[src/rtl/up_down_counter_pkg.sv]
// Shared constants for the up/down event counter: default width and
// direction encodings.
package up_down_counter_pkg;

  localparam int UDC_WIDTH = 8;

  localparam logic MODE_UP   = 1'b0;
  localparam logic MODE_DOWN = 1'b1;

endpackage : up_down_counter_pkg

[src/rtl/up_down_counter.sv]
// Programmable-modulus up/down counter with a wrap pulse, a wrap counter
// and a zero indicator. One wrap every in+1 clocks in either direction.
module up_down_counter
  import up_down_counter_pkg::*;
#(
  parameter int WIDTH = UDC_WIDTH
) (
  input  logic             clk,
  input  logic             rst_n,
  input  logic             mode,
  input  logic [WIDTH-1:0] in,
  output logic [WIDTH-1:0] count,
  output logic             flag,
  output logic [WIDTH-1:0] flag_count,
  output logic             zero
);

  localparam logic [WIDTH-1:0] ONE = WIDTH'(1);

  logic [WIDTH-1:0] r_count;
  logic             r_flag;
  logic [WIDTH-1:0] r_flag_count;

  logic             w_wrap;
  logic [WIDTH-1:0] w_next;

  // Up mode wraps on >= so that lowering `in` below the current count
  // recovers on the very next edge instead of running through 2^WIDTH.
  always_comb begin
    w_wrap = 1'b0;
    w_next = r_count;
    if (mode == MODE_UP) begin
      w_wrap = (r_count >= in);
      w_next = w_wrap ? '0 : r_count + ONE;
    end else begin
      w_wrap = (r_count == '0);
      w_next = w_wrap ? in : r_count - ONE;
    end
  end

  // rst_n is active-high despite its name.
  always_ff @(posedge clk) begin
    if (rst_n) begin
      r_count      <= '0;
      r_flag       <= 1'b0;
      r_flag_count <= '0;
    end else begin
      r_count <= w_next;
      r_flag  <= w_wrap;
      if (w_wrap) begin
        r_flag_count <= r_flag_count + ONE;
      end
    end
  end

  assign count      = r_count;
  assign flag       = r_flag;
  assign flag_count = r_flag_count;
  assign zero       = (r_count == '0);

endmodule : up_down_counter

[config.mk]
export PLATFORM = ihp-sg13g2
export DESIGN_NAME = up_down_counter
export DESIGN_NICKNAME = d
export VERILOG_FILES = /design/src/rtl/up_down_counter_pkg.sv /design/src/rtl/up_down_counter.sv
export SDC_FILE = /design/constraint.sdc
export NUM_CORES = 1
export LEC_CHECK = 0
export ABC_AREA = 1
export BUFFER_PORTS_ARGS = -buffer_cell sg13g2_buf_2
export CORE_MARGIN = 22
export CORE_UTILIZATION = 51
export CTS_BUF_LIST = sg13g2_buf_8
export CTS_CLUSTER_SIZE = 4
export DETAILED_ROUTE_END_ITERATION = 10
export MAX_ROUTING_LAYER = Metal4
export PLACE_DENSITY_LB_ADDON = 0.05
export SETUP_SLACK_MARGIN = 0.05
export SYNTH_ARGS = -nofsm -noshare
export SYNTH_HDL_FRONTEND = slang
export SYNTH_SLANG_ARGS = --single-unit
[constraint.sdc]
create_clock -name clk -period 2.9 [get_ports clk]
set_clock_uncertainty 0.2 [all_clocks]
set_input_delay 0.58 -clock clk [delete_from_list [all_inputs] [get_ports clk]]
set_output_delay 0.58 -clock clk [all_outputs]
set_load 0.005 [all_outputs]
==> results.json <==
{
  "synth_area_per_cell_um2": 12.2,
  "cts_tree": "done",
  "die_w_um": 109,
  "crit_family": "simple AND/OR/NAND/NOR gates",
  "final_hold_viol_count": 0,
  "grt_use_metal4": 0.00161,
  "nNetsFinal": 240,
  "path_buf_inv": 1,
  "cts_sinks": 17,
  "n_tap_cell": 0,
  "drt_wl_total_mm": 4.28,
  "start_kind": "register",
  "ys_ff_latch": 17,
  "synth_area_leaders": "dfrbpq_1 (39%), nand2_1 (13%), a21oi_1 (8.0%)",
  "grt-ovfl-total": 0,
  "synthDominantCellAreaShare": 0.386,
  "drc": 0,
  "cp.arrival_ns": 1.18,
  "power_density_nw_per_um2": 358,
  "final.fill_count": 233,
  "crit_chain": "nor2_2, nand2_2, nor2_2, nand2_2, nor2_2, nand2_2, nor2_2, buf_2",
  "period_share": 0.676,
  "p_sw_frac": 0.308,
  "drv_slew": 0,
  "area_growth_pct": 23.7,
  "multi_input_comb_area_um2": 1130,
  "finalSetupTns_ns": 0,
  "grt_pass1_wl_mm": 7.11,
  "clock_power_share": 0.210,
  "ys.warnings.count": 1,
  "combPwrFrac": 0.330,
  "dr.pass1.iters": 4,
  "cts_max_level": 2,
  "cts_setup_buffers": 0,
  "grt_setup_unrepaired": "no",
  "p_leak_nw": 106,
  "cts_hold_buffers": 0,
  "path_class": "register to output pin",
  "root_buffer": "buf_8",
  "grt_util_metal3": 0.0764,
  "fanout_violations": 0,
  "path_clk_slew_ns": 0.03,
  "cts_resized": 0,
  "grtUsageTotal": 0.0764,
  "power.total_mw": 0.956,
  "vias_per_cell": 5.15,
  "hpwlAfterDp_mm": 3.48,
  "antenna_cells": 0,
  "cts_buffer_depth": 2,
  "fin_crit_ns": 1.96,
  "place_congestion": 0.620,
  "postRouteAntennaNets": 0,
  "syn_area_um2": 2160,
  "hold_path.class": "register to register",
  "antenna_found_initial": 0,
  "cpMostUsedCell": "nor2_2",
  "syn_inst": 177,
  "coreArea_um2": 4160,
  "preCtsSetupSlack_ns": 0.906,
  "synth.distinct_cells": 18,
  "fin_area_um2": 2670,
  "grt_pass1_vias": 1164,
  "start_util": 0.518,
  "grt_max_degree": 9,
  "wl_metal4_um": 207,
  "clock_latency_ns": 0.14,
  "port_buffers": 28,
  "grt-busiest-layer": "Metal2",
  "io_pins": 29,
  "fin_ws_ns": 0.940,
  "p_int_mw": 0.661,
  "required_ns": 2.12,
  "status": "complete, no violations",
  "seqPwrFrac": 0.461,
  "vias": 1184,
  "use_metal2": 0.151,
  "synth_top_area_cell": "dfrbpq_1",
  "fmax_ghz": 0.510,
  "post_dp_cell_area_um2": 2530,
  "ir_drop_mv": 4.74,
  "drtIter0Drc": 64,
  "wl_metal2_mm": 2.37,
  "crit_fanout": 8,
  "dpl.cell_count": 222,
  "final_util": 0.641,
  "wl_metal3_mm": 1.69,
  "relSlewSlack": 0.921,
  "routedWlPerCell_um": 18.6,
  "die_y_um": 109,
  "critPathMaxStageDelay_ns": 0.21,
  "regArea_um2": 833,
  "row_count": 17,
  "stdcell_count": 230,
  "maxCapViolCount": 0,
  "cp-end-kind": "output pin",
  "drive_above_1_share": 0.213,
  "whs_ns": 0.0938,
  "slowest_stage": "dfrbpq_1",
  "dieArea_um2": 11900,
  "p_sw_mw": 0.295,
  "cts_buffers": 5,
  "synth_seq_area_share": 0.386,
  "worst_slew_pin_slew_ns": 0.199,
  "finalSetupViolCount": 0
}
-- Yosys cell counts (all sizes together) --
library cell  instances
nand2                44
inv                  30
nor2                 26
a21oi                21
dfrbpq               17
o21ai                10
nand3                 8
xnor2                 7
nor2b                 4
nand4                 3
a22oi                 2
buf                   2
xor2                  2
tiehi                 1
-- logic make-up (layout without fill, tap and decap cells) --
group,after synthesis,after routing,share of synthesized area
xor gates and xnor gates,9,9,0.0606
DFF,17,17,0.386
AOI/OAI and AO/OA,33,33,0.145
and+or+nand+nor,85,85,0.320
other,1,17,0.00336
buffers and inverters,32,69,0.0849
-- metal layers --
metal	vias to the layer above	part of all wire
Metal1	657	-
Metal2	487	0.56
Metal3	40	0.40
Metal4	0	0.048
Metal5	-	0
-- registers in the layout (all words and copies together), names as in the netlist --
name        flops
count           8
flag_count      8
flag            1
-- worst reg2reg max path, stage delays in order (launching register included) --
cell	delay, ns
dfrbpq_1	0.21
nor2_2	0.10
nand2_2	0.09
nor2_2	0.10
nand2_2	0.07
nor2_2	0.09
nand2_2	0.08
nor2_2	0.18
nand2_2	0.13
nand2_2	0.07
buf_1	0.16
nand2_1	0.08
nand2_1	0.04
nor2_1	0.04
-- path summary, 6_finish.rpt --
| kind | from | end | cells past startpoint | slack [ns] |
|---|---|---|---|---|
| min | flag_count[2] | flag_count[2] | 2 | 0.09 |
| max reg2reg | count[0] | flag_count[4] | 13 | 1.16 |
| max | count[0] | zero | 8 | 0.94 |
| min reg2reg | flag_count[2] | flag_count[2] | 2 | 0.09 |
-- final cells by class --
class                           count  share of cell area
Clock inverter                      3             0.00612
Multi-Input combinational cell    127               0.425
Timing Repair Buffer               31               0.103
Clock buffer                        5              0.0442
Tie cell                           17              0.0462
Sequential cell                    17               0.312
Inverter                           30              0.0632
-- layout by cell type, fill, tap and decap left out, drive strengths merged --
cell type	netlist	layout
o21ai	10	10
a22oi	2	2
nor2	26	26
nor2b	4	4
xor2	2	2
dfrbpq	17	17
nand4	3	3
nand3	8	8
buf	2	36
tiehi	1	17
a21oi	21	21
xnor2	7	7
inv	30	33
nand2	44	44
-- power by group through the flow --
stage | logic (mW) | registers [mW] | clock network, mW
finish | 0.315 | 0.440 | 0.200
global route | 0.364 | 0.448 | 0.217
CTS | 0.320 | 0.441 | 0.207
detailed placement | 0.318 | 0.444 | 0
global placement | 0.314 | 0.442 | 0
floorplan | 0.212 | 0.438 | 0
No activity file was read; power rests on OpenSTA's default activity.
